==> src/rtl/cpu_sequencer_pkg.sv <==
// Shared definitions for the 9-bit RISC control path: opcodes, instruction
// fields and the sequencer state encoding.
package cpu_sequencer_pkg;

  localparam int INSTR_W = 9;
  localparam int OP_LSB  = 6;
  localparam int OP_W    = 3;

  localparam logic [OP_W-1:0] kADD = 3'd0;
  localparam logic [OP_W-1:0] kSUB = 3'd1;
  localparam logic [OP_W-1:0] kAND = 3'd2;
  localparam logic [OP_W-1:0] kXOR = 3'd3;
  localparam logic [OP_W-1:0] kLDI = 3'd4;
  localparam logic [OP_W-1:0] kLDM = 3'd5;
  localparam logic [OP_W-1:0] kSTR = 3'd6;
  localparam logic [OP_W-1:0] kBNE = 3'd7;

  // BNE branch offset: two's-complement field in the low instruction bits
  localparam int BNE_OFF_LSB = 0;
  localparam int BNE_OFF_W   = 6;

  typedef enum logic [2:0] {
    S_IDLE,
    S_FETCH,
    S_DECODE,
    S_EXEC,
    S_MEM,
    S_WB,
    S_HALT,
    S_ERR
  } seq_state_t;

  function automatic logic is_parked(seq_state_t s);
    return (s == S_IDLE) || (s == S_HALT) || (s == S_ERR);
  endfunction

endpackage

==> src/rtl/cpu_sequencer_if.sv <==
// Sequencer-side bundle: ROM, decoder, compare, data-memory and status signals.
// master = the sequencer, slave = the surrounding core/environment.
interface cpu_sequencer_if #(
  parameter int PC_W  = 8,
  parameter int CNT_W = 16
);
  import cpu_sequencer_pkg::*;

  logic                 start;
  logic [INSTR_W-1:0]   instr;
  logic [OP_W-1:0]      op;
  logic                 dec_str;
  logic                 dec_ldr;
  logic                 dec_rf_we;
  logic                 bne_taken;
  logic [PC_W-1:0]      pc;
  logic                 mem_req;
  logic                 mem_we;
  logic                 mem_ack;
  logic                 rf_we;
  logic                 wb_sel_mem;
  logic                 busy;
  logic                 halted;
  logic                 err;
  logic [CNT_W-1:0]     retired;

  modport master (
    input  start, instr, dec_str, dec_ldr, dec_rf_we, bne_taken, mem_ack,
    output op, pc, mem_req, mem_we, rf_we, wb_sel_mem, busy, halted, err, retired
  );

  modport slave (
    output start, instr, dec_str, dec_ldr, dec_rf_we, bne_taken, mem_ack,
    input  op, pc, mem_req, mem_we, rf_we, wb_sel_mem, busy, halted, err, retired
  );

endinterface

==> src/rtl/cpu_sequencer_wait_timer.sv <==
// Data-memory wait timer: down-counter reloaded outside MEM, flags timeout on
// the last permitted MEM cycle without an acknowledge.
module seq_wait_timer #(
  parameter int TIMEOUT = 16
) (
  input  logic clk,
  input  logic reset,
  input  logic run_i,
  input  logic ack_i,
  output logic timeout_o
);

  localparam int CW = $clog2(TIMEOUT + 1);
  localparam logic [CW-1:0] LOAD = CW'(TIMEOUT - 1);

  logic [CW-1:0] cnt_q, cnt_d;

  always_comb begin
    cnt_d = cnt_q;
    if (!run_i) begin
      cnt_d = LOAD;
    end else if (!ack_i && (cnt_q != '0)) begin
      cnt_d = cnt_q - CW'(1);
    end
  end

  always_ff @(posedge clk or posedge reset) begin
    if (reset) begin
      cnt_q <= LOAD;
    end else begin
      cnt_q <= cnt_d;
    end
  end

  // ack in the terminal cycle takes priority over the timeout
  assign timeout_o = run_i && !ack_i && (cnt_q == '0);

endmodule

==> src/rtl/cpu_sequencer.sv <==
// Multi-cycle fetch/decode/execute sequencer: owns pc, IR, the data-memory
// handshake, halt/error detection and the retired-instruction counter.
//
//   state   | meaning
//   IDLE    | out of reset, waiting for start
//   FETCH   | latch ROM word at pc into IR
//   DECODE  | op stable, choose EXEC or MEM from decoder outputs
//   EXEC    | ALU/LDI write strobe or BNE pc update
//   MEM     | data-memory request until ack or timeout
//   WB      | load data written back to the register file
//   HALT    | taken BNE with zero offset
//   ERR     | data-memory timeout
module cpu_sequencer
  import cpu_sequencer_pkg::*;
#(
  parameter int PC_W        = 8,
  parameter int MEM_TIMEOUT = 16,
  parameter int CNT_W       = 16
) (
  input  logic           clk,
  input  logic           reset,
  cpu_sequencer_if.master bus
);

  seq_state_t                  state_q, state_d;
  logic [INSTR_W-1:0]          ir_q, ir_d;
  logic [PC_W-1:0]             pc_q, pc_d;
  logic [CNT_W-1:0]            retired_q, retired_d;
  logic [OP_W-1:0]             op;
  logic signed [BNE_OFF_W-1:0] bne_off;
  logic [PC_W-1:0]             pc_inc;
  logic [PC_W-1:0]             pc_branch;
  logic                        bne_halt;
  logic                        retire;
  logic                        mem_timeout;
  logic                        rf_we;
  logic                        wb_sel_mem;
  logic                        mem_req;
  logic                        mem_we;

  assign op        = ir_q[OP_LSB +: OP_W];
  assign bne_off   = ir_q[BNE_OFF_LSB +: BNE_OFF_W];
  assign pc_inc    = pc_q + PC_W'(1);
  assign pc_branch = pc_q + PC_W'(bne_off);
  assign bne_halt  = (op == kBNE) && bus.bne_taken && (bne_off == '0);

  seq_wait_timer #(
    .TIMEOUT (MEM_TIMEOUT)
  ) u_wait_timer (
    .clk       (clk),
    .reset     (reset),
    .run_i     (state_q == S_MEM),
    .ack_i     (bus.mem_ack),
    .timeout_o (mem_timeout)
  );

  always_comb begin
    state_d    = state_q;
    ir_d       = ir_q;
    pc_d       = pc_q;
    retired_d  = retired_q;
    retire     = 1'b0;
    rf_we      = 1'b0;
    wb_sel_mem = 1'b0;
    mem_req    = 1'b0;
    mem_we     = 1'b0;

    case (state_q)
      S_IDLE, S_HALT, S_ERR: begin
        if (bus.start) begin
          state_d   = S_FETCH;
          pc_d      = '0;
          retired_d = '0;
        end
      end
      S_FETCH: begin
        ir_d    = bus.instr;
        state_d = S_DECODE;
      end
      S_DECODE: begin
        state_d = (bus.dec_str || bus.dec_ldr) ? S_MEM : S_EXEC;
      end
      S_EXEC: begin
        if (op == kBNE) begin
          pc_d = bus.bne_taken ? pc_branch : pc_inc;
        end else begin
          rf_we = bus.dec_rf_we;
          pc_d  = pc_inc;
        end
        state_d = bne_halt ? S_HALT : S_FETCH;
        retire  = !bne_halt;
      end
      S_MEM: begin
        mem_req = 1'b1;
        mem_we  = bus.dec_str;
        if (bus.mem_ack) begin
          if (bus.dec_ldr) begin
            state_d = S_WB;
          end else begin
            pc_d    = pc_inc;
            retire  = 1'b1;
            state_d = S_FETCH;
          end
        end else if (mem_timeout) begin
          state_d = S_ERR;
        end
      end
      S_WB: begin
        rf_we      = 1'b1;
        wb_sel_mem = 1'b1;
        pc_d       = pc_inc;
        retire     = 1'b1;
        state_d    = S_FETCH;
      end
      default: state_d = S_IDLE;
    endcase

    if (retire && (retired_q != '1)) begin
      retired_d = retired_q + CNT_W'(1);
    end
  end

  always_ff @(posedge clk or posedge reset) begin
    if (reset) begin
      state_q   <= S_IDLE;
      ir_q      <= '0;
      pc_q      <= '0;
      retired_q <= '0;
    end else begin
      state_q   <= state_d;
      ir_q      <= ir_d;
      pc_q      <= pc_d;
      retired_q <= retired_d;
    end
  end

  assign bus.op         = op;
  assign bus.pc         = pc_q;
  assign bus.retired    = retired_q;
  assign bus.rf_we      = rf_we;
  assign bus.wb_sel_mem = wb_sel_mem;
  assign bus.mem_req    = mem_req;
  assign bus.mem_we     = mem_we;
  assign bus.busy       = !is_parked(state_q);
  assign bus.halted     = (state_q == S_HALT);
  assign bus.err        = (state_q == S_ERR);

endmodule

==> src/flat_wrapper.sv <==
// flat-port wrapper written by rule: the top's interface ports become plain ports
module cpu_sequencer_flat import cpu_sequencer_pkg::*;
#(
  parameter int PC_W        = 8,
  parameter int MEM_TIMEOUT = 16,
  parameter int CNT_W       = 16
)
  (clk, reset, bus_start, bus_instr, bus_dec_str, bus_dec_ldr, bus_dec_rf_we, bus_bne_taken, bus_mem_ack, bus_op, bus_pc, bus_mem_req, bus_mem_we, bus_rf_we, bus_wb_sel_mem, bus_busy, bus_halted, bus_err, bus_retired);
  cpu_sequencer_if #(.PC_W(PC_W), .CNT_W(CNT_W)) bus_i ();
  input  logic clk;
  input  logic reset;
  input wire logic [$bits(bus_i.start)-1:0] bus_start;
  input wire logic [$bits(bus_i.instr)-1:0] bus_instr;
  input wire logic [$bits(bus_i.dec_str)-1:0] bus_dec_str;
  input wire logic [$bits(bus_i.dec_ldr)-1:0] bus_dec_ldr;
  input wire logic [$bits(bus_i.dec_rf_we)-1:0] bus_dec_rf_we;
  input wire logic [$bits(bus_i.bne_taken)-1:0] bus_bne_taken;
  input wire logic [$bits(bus_i.mem_ack)-1:0] bus_mem_ack;
  output wire logic [$bits(bus_i.op)-1:0] bus_op;
  output wire logic [$bits(bus_i.pc)-1:0] bus_pc;
  output wire logic [$bits(bus_i.mem_req)-1:0] bus_mem_req;
  output wire logic [$bits(bus_i.mem_we)-1:0] bus_mem_we;
  output wire logic [$bits(bus_i.rf_we)-1:0] bus_rf_we;
  output wire logic [$bits(bus_i.wb_sel_mem)-1:0] bus_wb_sel_mem;
  output wire logic [$bits(bus_i.busy)-1:0] bus_busy;
  output wire logic [$bits(bus_i.halted)-1:0] bus_halted;
  output wire logic [$bits(bus_i.err)-1:0] bus_err;
  output wire logic [$bits(bus_i.retired)-1:0] bus_retired;
  assign bus_i.start = bus_start;
  assign bus_i.instr = bus_instr;
  assign bus_i.dec_str = bus_dec_str;
  assign bus_i.dec_ldr = bus_dec_ldr;
  assign bus_i.dec_rf_we = bus_dec_rf_we;
  assign bus_i.bne_taken = bus_bne_taken;
  assign bus_i.mem_ack = bus_mem_ack;
  assign bus_op = bus_i.op;
  assign bus_pc = bus_i.pc;
  assign bus_mem_req = bus_i.mem_req;
  assign bus_mem_we = bus_i.mem_we;
  assign bus_rf_we = bus_i.rf_we;
  assign bus_wb_sel_mem = bus_i.wb_sel_mem;
  assign bus_busy = bus_i.busy;
  assign bus_halted = bus_i.halted;
  assign bus_err = bus_i.err;
  assign bus_retired = bus_i.retired;
  cpu_sequencer #(.PC_W(PC_W), .MEM_TIMEOUT(MEM_TIMEOUT), .CNT_W(CNT_W)) u_core (.clk(clk), .reset(reset), .bus(bus_i));
endmodule
==> config.mk <==
export PLATFORM = ihp-sg13g2
export DESIGN_NAME = cpu_sequencer_flat
export DESIGN_NICKNAME = d
export VERILOG_FILES = /design/src/rtl/cpu_sequencer_pkg.sv /design/src/rtl/cpu_sequencer_if.sv /design/src/rtl/cpu_sequencer_wait_timer.sv /design/src/rtl/cpu_sequencer.sv /design/src/flat_wrapper.sv
export SDC_FILE = /design/constraint.sdc
export NUM_CORES = 1
export LEC_CHECK = 0
export BUFFER_PORTS_ARGS = -buffer_cell sg13g2_buf_2
export CORE_MARGIN = 22
export CORE_UTILIZATION = 49
export CTS_CLUSTER_SIZE = 7
export DETAILED_ROUTE_END_ITERATION = 10
export PLACE_DENSITY = 0.78
export SLEW_MARGIN = 20
export SYNTH_ARGS = -nofsm -noshare
export SYNTH_HDL_FRONTEND = slang
export SYNTH_SLANG_ARGS = --single-unit
==> constraint.sdc <==
create_clock -name clk -period 1.3 [get_ports clk]
set_clock_uncertainty 0.1 [all_clocks]
set_input_delay 0.195 -clock clk [delete_from_list [all_inputs] [get_ports clk]]
set_output_delay 0.195 -clock clk [all_outputs]
set_load 0.02 [all_outputs]
==> results list, run 1 <==
- Status: finished, violations left
- The checks that failed: negative setup slack.
- Of the total power, the share spent switching nets is 0.329.
- The internal portion of the total power is about 3700 uW.
- Input and output buffers added on the ports amount to 50.
- The tree is rooted in a sg13g2_buf_4.
* Largest driver fanout on the critical path: 5
- Skew-Pair Late Insertion Delay: between 0.2 and 0.25 ns
* Synthesized cell area: 4710 um2
- For this run, the post-layout net count is 517.
- On the final layout, the worst hold slack is 0.0548 ns.
- The detail route stage leaves a number of antenna-violating nets equal to 0.
- Antenna violations before repair: 0
* Type of element capturing the critical path: flop
* Number of levels in the clock H-tree: 3
- Filler cell count in the final layout: ~440
- Initial core utilization: 0.509
* Endpoints failing hold: 0
- Drt via density: 5.77
- The cell count after synthesis came out at 326.
* Startpoint types: flop
- Setup repair after global routing could not meet its margin everywhere.
* CTS max path bufs: 2
- Of the synthesized area, sequential elements account for 0.427.
* Full die area: between 20,000 and 25,000 um2
- The library cell used most frequently in the layout, excluding fill and tap cells, is sg13g2_buf_1.
- Data arrival at the endpoint of the critical path: roughly 1.5 ns
- Lkg Pwr: 0.212 uW
* Number of global-route vias before repair: 2,841
- The total area inside the core boundary comes to 9250 um2.
- Largest net degree at the start of global routing: 9
* Routing usage on Metal3: 0.109
* Biggest cell delay along the critical path: roughly 0.21 ns
* Sum of routed wire length over all layers: 10,900 um
- Metal4 demand-to-capacity share in global routing: 0.000471
* Global Route Usage Sum: 0.0723
- Synth cell types: 31
* Tap Count: 0
- Combinational share of power: 0.485
- Post-route worst setup slack: -0.204 ns
* Worst-case register-to-register setup slack: -0.20 ns
* Antenna cell count: 0
- For this design the top-level I/O count stands at 51.
- TritonCTS built the clock tree.
* Detailed Routing Iterations Pass 1: 4
- Global-route wire length before repair: 16,600 um
* Number of clock sinks: 41
- TritonCTS buffer count: 9
- Fraction of power consumed by sequential logic: 0.411
- Max Transition Viols Final: 0
- Synthesis produced a netlist with a net count of 343.
* Estimated wirelength of the detail-placed design: 8190 um
- F_max: 665 MHz
* GPL Wtd Cong: 0.516
- Detailed Route Iter0 Violations: 202
- For this run, the number of Yosys warnings is 1.
- Clock network power share: 0.105
- Die outline height: roughly 140 um
- The area growth from synthesis to layout is 39.7%.
- At the pin with the least slew margin, the transition time is around 0.23 ns.
- Pins over their fanout limit: 0
- Relative slew slack: 0.909
* Net load switching power: around 1800 uW
- Total power per unit cell area: 833 nW/um2
- After global routing, the most crowded layer is Metal2.
- Counting flops and latches in the post-synthesis netlist gives 41.
- # Max-Cap Violations: 0
- Clock Pin Slew Worst Setup and Hold Paths: 0.05 ns
- Across the VDD grid, the largest voltage drop is 12.9 mV.
- The average instance in the mapped netlist occupies between 10 and 15 um2.
- Data on the critical path is required at its endpoint by 1.31 ns.
- DRC violation count after routing: 0
- Chip Width: 142 um
- Post-layout total power: around 5500 uW
- In this run the core area contains 25 standard-cell rows.
- Of the cells placed in the final design, the portion with a size suffix greater than 1 is 0.275.
- Setup violations remaining at the end of the flow were counted as 17.
- The critical path is of the flop to flop type.
* CP max stage cell: sg13g2_dfrbpq_2
* Highest-count cells in the layout ignoring fill and taps: sg13g2_buf_1, sg13g2_buf_2, sg13g2_o21ai_1
- Detailed-route via count: 2,914
* Period minus WS final: 1.50 ns
- The signal on the critical path passes through a22oi_1 > o21ai_1 > a221oi_1 > buf_2 > a21oi_2 > buf_2 > buf_8 > nor3_2 > o21ai_1 > nand3_1.
- Of the available clock period, the critical path in the final layout requires 1.16.
- The path class of the tightest hold or removal check is input port to flop.
- After detailed routing, the average wire length per cell comes to 21.5 um.
* Grt ovf: 0
- Final sum of negative setup slack: -2.74 ns
* GRT Metal2 Usage: 0.190
power groups by stage:
stage,sequential [uW],clock (uW),combinational [uW]
floorplan,2340,0,1250
global placement,2250,0,2220
detailed placement,2260,0,2290
CTS,2240,590,2450
global route,2270,638,2870
finish,2250,575,2660
metal layers:
metal | wire (um) | vias to the layer above
Metal2 | 5830 | 1306
Metal1 | - | 1514
Metal3 | 4560 | 94
Metal5 | 0 | -
Metal4 | 491 | 0
Yosys cell counts (all sizes together):
master  count  share of area
and4        1         0.0031
xnor2      10          0.031
nand2b      6          0.012
nor4        2         0.0069
nand4       9          0.021
nand2      31          0.048
or4         1         0.0031
mux2       11          0.042
inv        21          0.024
and2       11          0.022
buf        13          0.024
dfrbpq     41           0.43
or2         4         0.0077
a22oi       9          0.021
nand3      12          0.023
a221oi      4          0.012
a21oi      22          0.042
nor2b       8          0.015
nor2       37          0.057
o21ai      45          0.087
nor3       10          0.021
nand3b      4          0.011
a21o        4          0.011
xor2        5          0.015
and3        3         0.0081
or3         2         0.0054
timing repair:
action | 4_1_cts | 5_1_grt
hold endpoints to repair | 0 | 1
setup endpoints to repair | 24 | 32
setup buffers | 13 | 13
pin swaps | 22 | 22
gates resized for setup | 24 | 32
gates cloned | 0 | 0
hold buffers | 0 | 1
registers in the layout, summed over array words and instances, names as in the netlist:
name,flops
u_core.bus.retired,16
u_core.u_wait_timer.cnt_q,5
u_core.ir_q,9
u_core.bus.pc,8
u_core.state_q,3
worst paths after layout:
| check | from | to | cells past startpoint |
|---|---|---|---|
| setup / recovery | u_core.ir_q[1] | u_core.bus.pc[6] | 10 |
| hold / removal | bus_instr[0] | u_core.ir_q[0] | 2 |
| setup reg to reg | u_core.ir_q[1] | u_core.bus.pc[6] | 10 |
| hold reg to reg | u_core.u_wait_timer.cnt_q[4] | u_core.u_wait_timer.cnt_q[4] | 2 |
| max in group asynchronous | reset | u_core.u_wait_timer.cnt_q[1] | 4 |
| min in group asynchronous | reset | u_core.bus.retired[10] | 2 |
critical path: cells and delay by family (launching register included):
kind | cells | cell delay [ns]
AOI/OAI and AO/OA | 5 | 0.62
buffers and inverters | 3 | 0.29
DFF | 1 | 0.21
and+or+nand+nor | 2 | 0.14
per-stage QoR:
stage / setup slack [ns] / util / cells / cell area [um2]
2_1_floorplan: -0.186 / - / 326 / 4760
3_3_place_gp: -0.135 / 0.643 / 466 / 5950
3_5_place_dp: -0.207 / 0.643 / 466 / 5950
4_1_cts: -0.188 / 0.683 / 495 / 6320
5_1_grt: -0.294 / 0.711 / 505 / 6580
6_report: -0.204 / 0.711 / 505 / 6580
kinds of logic after synthesis:
logic type / share of synthesized area
compound gates: 0.173
xor+xnor: 0.0462
buf+inv: 0.0486
flops: 0.427
mux: 0.0424
simple gates: 0.263
layout make-up:
type	instances	area, um2	share of cell area
inverters	21	131	0.0199
multi-input cells	251	2570	0.391
clock buffers	9	131	0.0199
flip-flops and latches	41	2040	0.310
repair buffers	176	1670	0.254
clock inverters	7	38.1	0.00579
Note: power is estimated with default switching activity, not from simulation.
==> inputs of run 2 (changes only) <==
Settings changed: SKIP_CTS_REPAIR_TIMING set to 1.
==> run 2 against run 1 <==
  * The run still ends with negative setup slack unresolved
  * Hold slack better by 0.0011 ns
  * Count of clock-buffer cells in the layout unchanged
  * Final area up 0.99%
  * Sequential share of layout area down 0.25 points
  * Total power up 0.36%
  * Wire length up 2.0%
  * Final cell count up 0.79%
  * Utilization up 0.71 points
  * Largest cell class unchanged
  * Highest routed layer unchanged
==> results list, run 2 (synthesis gave the netlist of run 1 again) <==
* Global Route Usage Sum: 0.0700 (-0.00234)
- CTS tree: done
* Period minus WS final: 1.54 ns (+0.0353 ns)
* Hold Crit Start: bus_instr[0]
- TritonCTS buffer count: 9 (unchanged)
- Largest driver fanout on the critical path: 8 (+3)
- Area growth from synthesis to layout: 41.1%
* Number of global-route vias before repair: 2,763 (-2.7%)
* Data arrival at the endpoint of the critical path: 1.55 ns (+0.03 ns)
- Crit-path most repeated cell: sg13g2_o21ai_1
- Estimated wirelength of the detail-placed design: 8190 um (unchanged)
- The final-report max-slew violation count is 0 (unchanged).
- Post-route cell area: 6640 um2 (+0.99%)
- # Max-Cap Violations: 0 (unchanged)
* Worst r2r dst: u_core.bus.retired[4]
- The final reports fail on negative setup slack.
* GPL Wtd Cong: 0.516 (unchanged)
* Relative slew slack: 0.911 (+0.00233)
- The largest individual stage delay along the critical path comes from the cell sg13g2_o21ai_1.
* Global-route wire length before repair: 16,100 um (-3.4%)
- Clock root buffer: sg13g2_buf_4
* Classification of the worst-slack hold path: input port to flop
- The area of combinational cells with multiple inputs came to 2560 um2 (-0.42%).
* Final layout net count: 521 (+0.77%)
- The instance area at placement was 5950 um2 (unchanged).
* CP required: 1.31 ns (about the same)
- Kind of cell adding the most delay to the critical path: simple AND/OR/NAND/NOR gates
- The starting density of the core came to 0.509 (unchanged).
- The maximum frequency from static timing analysis came to 650 MHz (-2.3%).
- Die outline height: 142 um (unchanged)
- Drt via density: 5.75 (-0.28%)
* Tap Count: 0 (unchanged)
* Worst-case register-to-register setup slack: -0.24 ns (-0.04 ns)
- The antenna diode count is 0 (unchanged).
- The worst IR drop on VDD is 19.5 mV (+51%).
* Number of input and output port buffers inserted: 50 (unchanged)
* Core region area: 9250 um2 (unchanged)
* Cells on Worst Hold Path: 2 (unchanged)
- The signal on the critical path passes through nand4_1 > nor3_2 > nand4_1 > o21ai_1 > buf_8 > buf_8 > nor2_1 > o21ai_1 > o21ai_1.
- The residual antenna-violating net count after detailed routing came to 0 (unchanged).
* Post-route worst setup slack: -0.239 ns (-0.0353 ns)
- Grt ovf: 0 (unchanged)
- Register area: 2040 um2 (+0.18%)
- Filler cell count in the final layout: 440 (-0.68%)
- CTS max path bufs: 2 (unchanged)
- The aggregate routed wire length was 11,100 um (+2.0%).
- The count of pins on the block boundary was 51 (unchanged).
- Biggest cell delay along the critical path: 0.21 ns (about the same)
* Fin crit share: 1.18 (+0.0271)
* Average detailed-routed wire length per instance: 21.8 um (+1.2%)
- Leaving out fill and tap cells, the most frequent cell in the layout is sg13g2_buf_1.
- WS Path Type: flop to flop
- STA classifies the critical path endpoint as a flop.
* Detailed-route via count: 2,929 (+0.51%)
- Endpoints failing hold: 0 (unchanged)
* Worst Reg-to-Reg Cells: 9 (-1)
- DRC violation count after routing: 0 (unchanged)
- Post-layout total power: 5500 uW (+0.36%)
- The number of buffers and inverters on the critical path is 2 (-1).
- Chip Width: 142 um (unchanged)
- Number of clock sinks: 41 (unchanged)
- Antenna violations before repair: 0 (unchanged)
- Highest-count cells in the layout ignoring fill and taps: sg13g2_buf_1, sg13g2_buf_2, sg13g2_o21ai_1
- Clock Pin Slew Worst Setup and Hold Paths: 0.05 ns (about the same)
- The cell leakage power is 0.211 uW (-0.78%).
- Total power per unit cell area: 828 nW/um2 (-0.63%)
- The number of setup violations in the final report is 21 (+4).
* Transition at the pin with the smallest max-transition slack: 0.222 ns (-0.00586 ns)
* Flip-flop count of the largest register, all copies and words added: 16 (unchanged)
- In this run the critical register-to-register path is launched from u_core.bus.retired[3].
* Skew-Pair Late Insertion Delay: 0.23 ns (about the same)
- Startpoint types: flop
* Largest net degree at the start of global routing: 9 (unchanged)
* Pins over their fanout limit: 0 (unchanged)
- The iteration-0 DRC count of the detailed router came to 198 (-2.0%).
* Status: finished, violations left
* Worst hold slack: 0.0560 ns (+0.00113 ns)
- The path with the worst hold slack has its endpoint at u_core.ir_q[0].
- The number of rows in the core area came to 25 (unchanged).
- The summed negative setup slack over all endpoints is -3.17 ns (-0.422 ns).
* Number of levels in the clock H-tree: 3 (unchanged)
* Share of layout cells above drive strength 1: 0.269 (-0.00609)
* Full die area: 20,200 um2 (unchanged)
* Detailed Routing Iterations Pass 1: 4 (unchanged)
- RSZ-0062 raised after global routing: true
run 2: per-stage QoR:
| step | util | setup WS, ns | cells |
|---|---|---|---|
| floorplan | - | -0.186 | 326 |
| global placement | 0.643 | -0.135 | 466 |
| detailed placement | 0.643 | -0.207 | 466 |
| CTS | 0.661 | -0.215 | 482 |
| global route | 0.718 | -0.339 | 509 |
| finish | 0.718 | -0.239 | 509 |
run 2: worst register-to-register path: cells and delay by family (launching register included):
family | cells | stage delay, ns
DFF | 1 | 0.19
buffers and inverters | 2 | 0.22
and+or+nand+nor | 4 | 0.52
AOI/OAI and AO/OA | 3 | 0.39
run 2: per-layer routing:
layer | part of all wire | up-vias | track usage | wire length [um]
Metal5 | 0 | - | 0 | 0
Metal4 | 0.052 | 0 | 0.000471 | 578
Metal3 | 0.41 | 102 | 0.107 | 4540
Metal2 | 0.54 | 1296 | 0.182 | 5980
Metal1 | - | 1531 | - | -
run 2: power by group:
part	switching [uW]	internal, uW
registers	144	2120
logic	1330	1330
clock network	306	271
total	1780	3720
run 2: how the worst max path moves through the flow:
stage | start | end | slack [ns] | cells after the start
global route | u_core.bus.retired[6] | u_core.bus.retired[6] | -0.34 | 9
floorplan | u_core.bus.retired[4] | u_core.bus.retired[12] | -0.19 | 8
finish | u_core.bus.retired[3] | u_core.bus.retired[4] | -0.24 | 9
CTS | u_core.bus.retired[7] | u_core.bus.retired[9] | -0.21 | 8
detailed placement | bus_bne_taken | u_core.bus.retired[12] | -0.21 | 10
global placement | bus_bne_taken | u_core.bus.retired[12] | -0.14 | 10
run 2: cell type report:
cell class,instances,share of cell area
Sequential cell,41,0.307
Multi-Input combinational cell,251,0.385
Inverter,21,0.0183
Timing Repair Buffer,180,0.264
Clock inverter,7,0.00574
Clock buffer,9,0.0197
==> inputs of run 3 (changes only) <==
Clock period 1.3 ns to 1.28 ns, I/O delays scaled along.
==> run 3 against run 2 <==
  * Non-clock buffer count fell by 4
  * Die area did not move
  * The run still ends with negative setup slack unresolved
  * Largest cell class unchanged
  * Final cell count decreased by 0.79%
  * Sequential power is essentially flat
  * Sequential share of layout area shrank 0.35 points
  * Fmax rose by 1.5%
  * Highest routed layer unchanged
  * Utilization rose by 0.71 points
  * Hold slack lost 0.0086 ns
  * Clock power rose by 2%
==> results list, run 3 (synthesis gave the netlist of run 1 again) <==
- CTS max path bufs: 2 (unchanged)
* Share of layout cells above drive strength 1: 0.277 (+0.00807)
- The starting density of the core was 0.509 (unchanged).
- Detailed-route via count: 2,949 (+0.68%)
- The die width was 142 um (unchanged).
* Clock Pin Slew Worst Setup and Hold Paths: 0.05 ns (about the same)
- The switching fraction of total power came to 0.325 (+0.00125).
- From synthesis to final layout, the design area changed by 42.5%.
* Post-place instance area: 5960 um2 (+0.24%)
* Status: finished, violations left
- Routed length on Metal3: 4640 um (+2.2%)
* TritonCTS buffer count: 9 (unchanged)
- The clock latency of the later-clocked register in the worst-skew pair is 0.23 ns (about the same).
* Post-route worst setup slack: -0.236 ns (+0.00287 ns)
- Number of cells after detailed placement: 468 (+0.43%)
- Top-Level Pins: 51 (unchanged)
- Violations in the final reports: negative setup slack
- The worst register-to-register path begins at u_core.bus.retired[10].
- The number of setup violations in the final report is 23 (+9.5%).
* Antenna violations before repair: 0 (unchanged)
- Number of levels in the clock H-tree: 3 (unchanged)
* Metal4 wirelength from detailed routing: 658 um (+14%)
- Maximum vdd drop: 10.5 mV (-46%)
- The final weighted congestion of routability-driven global placement is 0.515 (about the same).
- Detailed Routing Iterations Pass 1: 4 (unchanged)
- The ratio of final minimum period to clock period came to 1.18 (about the same).
- The via count normalized by instance count came to 5.84 (+1.5%).
- The residual antenna-violating net count after detailed routing came to 0 (unchanged).
- The number of nets in the layout was 517 (-0.77%).
- Global Route Usage Sum: 0.0727 (+0.00275)
- Number of clock sinks: 41 (unchanged)
- Worst hold slack: 0.0474 ns (-0.00859 ns)
- The utilization after layout came to 0.725 (+0.00706).
* Highest-count cells in the layout ignoring fill and taps: sg13g2_buf_1, sg13g2_buf_2, sg13g2_o21ai_1
- The worst setup path is of the flop to flop kind.
* Classification of the worst-slack hold path: input port to flop
- The total of fill cells in the finished design came to 435 (-1.1%).
* Pins over their fanout limit: 0 (unchanged)
* CP required: 1.29 ns (-0.02 ns)
* Clock network power share: 0.101 (-0.004)
* # Max-Cap Violations: 0 (unchanged)
- Hold Crit Start: bus_instr[8]
* Number of global-route vias before repair: 2,700 (-2.3%)
- Max Transition Viols Final: 0 (unchanged)
* Endpoints failing hold: 0 (unchanged)
- Flip-flop count of the largest register, all copies and words added: 16 (unchanged)
- The routed wire length per instance was 22.5 um (+3.2%).
- The full die area is 20,200 um2 (unchanged).
- The sequential share of power was 0.395 (-0.016).
- Estimated wirelength of the detail-placed design: 8400 um (+2.6%)
- The length of routed wiring on Metal2 came to 6060 um (+1.4%).
* F_max: 659 MHz (+1.5%)
- The signal arrival time at the worst endpoint is 1.53 ns (-0.02 ns).
- Post-layout total power: 5800 uW (+5.5%)
- The internal power came to 3910 uW (+5.3%).
- Worst setup path startpoint: u_core.bus.retired[10]
- Total power per unit cell area: 865 nW/um2 (+4.5%)
- The maximum number of pins on one net before global-route repair is 9 (unchanged).
- Die outline height: 142 um (unchanged)
- Post-Layout Cell Count: 505 (-0.79%)
- RSZ-0062 raised after global routing: true
* Most common library cell in the layout ignoring fill and taps: sg13g2_buf_1
- Core region area: 9250 um2 (unchanged)
- Lkg Pwr: 0.210 uW (-0.39%)
- The tree is rooted in a sg13g2_buf_4.
- The largest driver fanout on the critical path came to 7 (-1).
* Combinational share of power: 0.504 (+0.020)
- The remaining global-route overflow was 0 (unchanged).
- Relative slew slack: 0.903 (-0.00855)
* Sum of routed wire length over all layers: 11,400 um (+2.4%)
- CTS tree: done
- Antenna cell count: 0 (unchanged)
- The final non-filler cell area came to 6710 um2 (+0.98%).
* Core Rows: 25 (unchanged)
- The number of well taps is 0 (unchanged).
* DRC violation count after routing: 0 (unchanged)
- Detailed Route Iter0 Violations: 214 (+8.1%)
- Transition at the pin with the smallest max-transition slack: 0.244 ns (+0.0214 ns)
- Period minus WS final: 1.52 ns (-0.0229 ns)
* Global-route wire length before repair: 16,500 um (+2.6%)
- STA classifies the critical path startpoint as a flop.
* Type of element capturing the critical path: flop
- Number of input and output port buffers inserted: 50 (unchanged)
* Net load switching power: 1890 uW (+5.9%)
-- run 3: worst max-delay path: stages, from the launching register on --
cell,delay [ns]
sg13g2_dfrbpq_2,0.19
sg13g2_nand4_1,0.17
sg13g2_nor3_2,0.15
sg13g2_nand4_1,0.14
sg13g2_o21ai_1,0.20
sg13g2_buf_8,0.13
sg13g2_buf_8,0.07
sg13g2_a21oi_1,0.04
sg13g2_o21ai_1,0.14
sg13g2_o21ai_1,0.06
-- run 3: stage by stage --
stage,setup TNS (ns),setup WS (ns)
floorplan,-2.94,-0.206
CTS,-4.08,-0.240
global placement,-2.22,-0.153
finish,-3.03,-0.236
global route,-5.38,-0.347
detailed placement,-3.01,-0.223
-- run 3: final timing paths --
| path | slack [ns] | depth (start not counted) | to |
|---|---|---|---|
| setup / recovery | -0.24 | 9 | u_core.bus.retired[5] |
| hold reg to reg | 0.20 | 1 | u_core.u_wait_timer.cnt_q[3] |
| setup reg to reg | -0.24 | 9 | u_core.bus.retired[5] |
| min in group asynchronous | 0.16 | 2 | u_core.bus.retired[10] |
| max in group asynchronous | 0.56 | 4 | u_core.u_wait_timer.cnt_q[0] |
| hold / removal | 0.05 | 2 | u_core.ir_q[8] |
-- run 3: power by group through the flow --
stage | clock network (uW) | logic, uW | registers (uW)
after detailed placement | 0 | 2340 | 2300
after floorplan | 0 | 1270 | 2380
final | 586 | 2920 | 2290
after global placement | 0 | 2260 | 2290
after global routing | 645 | 3150 | 2320
after CTS | 597 | 2360 | 2270
-- run 3: layout make-up --
cell class,instances,area [um2],area share
flip-flops and latches,41,2040,0.304
inverters,21,134,0.0200
clock buffers,9,131,0.0195
repair buffers,176,1800,0.268
multi-input cells,251,2570,0.383
clock inverters,7,38.1,0.00568
-- run 3: routing by layer --
layer	vias up	GRT usage	part of all wire
Metal5	-	0	0
Metal2	1298	0.189	0.53
Metal4	0	0	0.058
Metal3	130	0.111	0.41
Metal1	1521	-	-
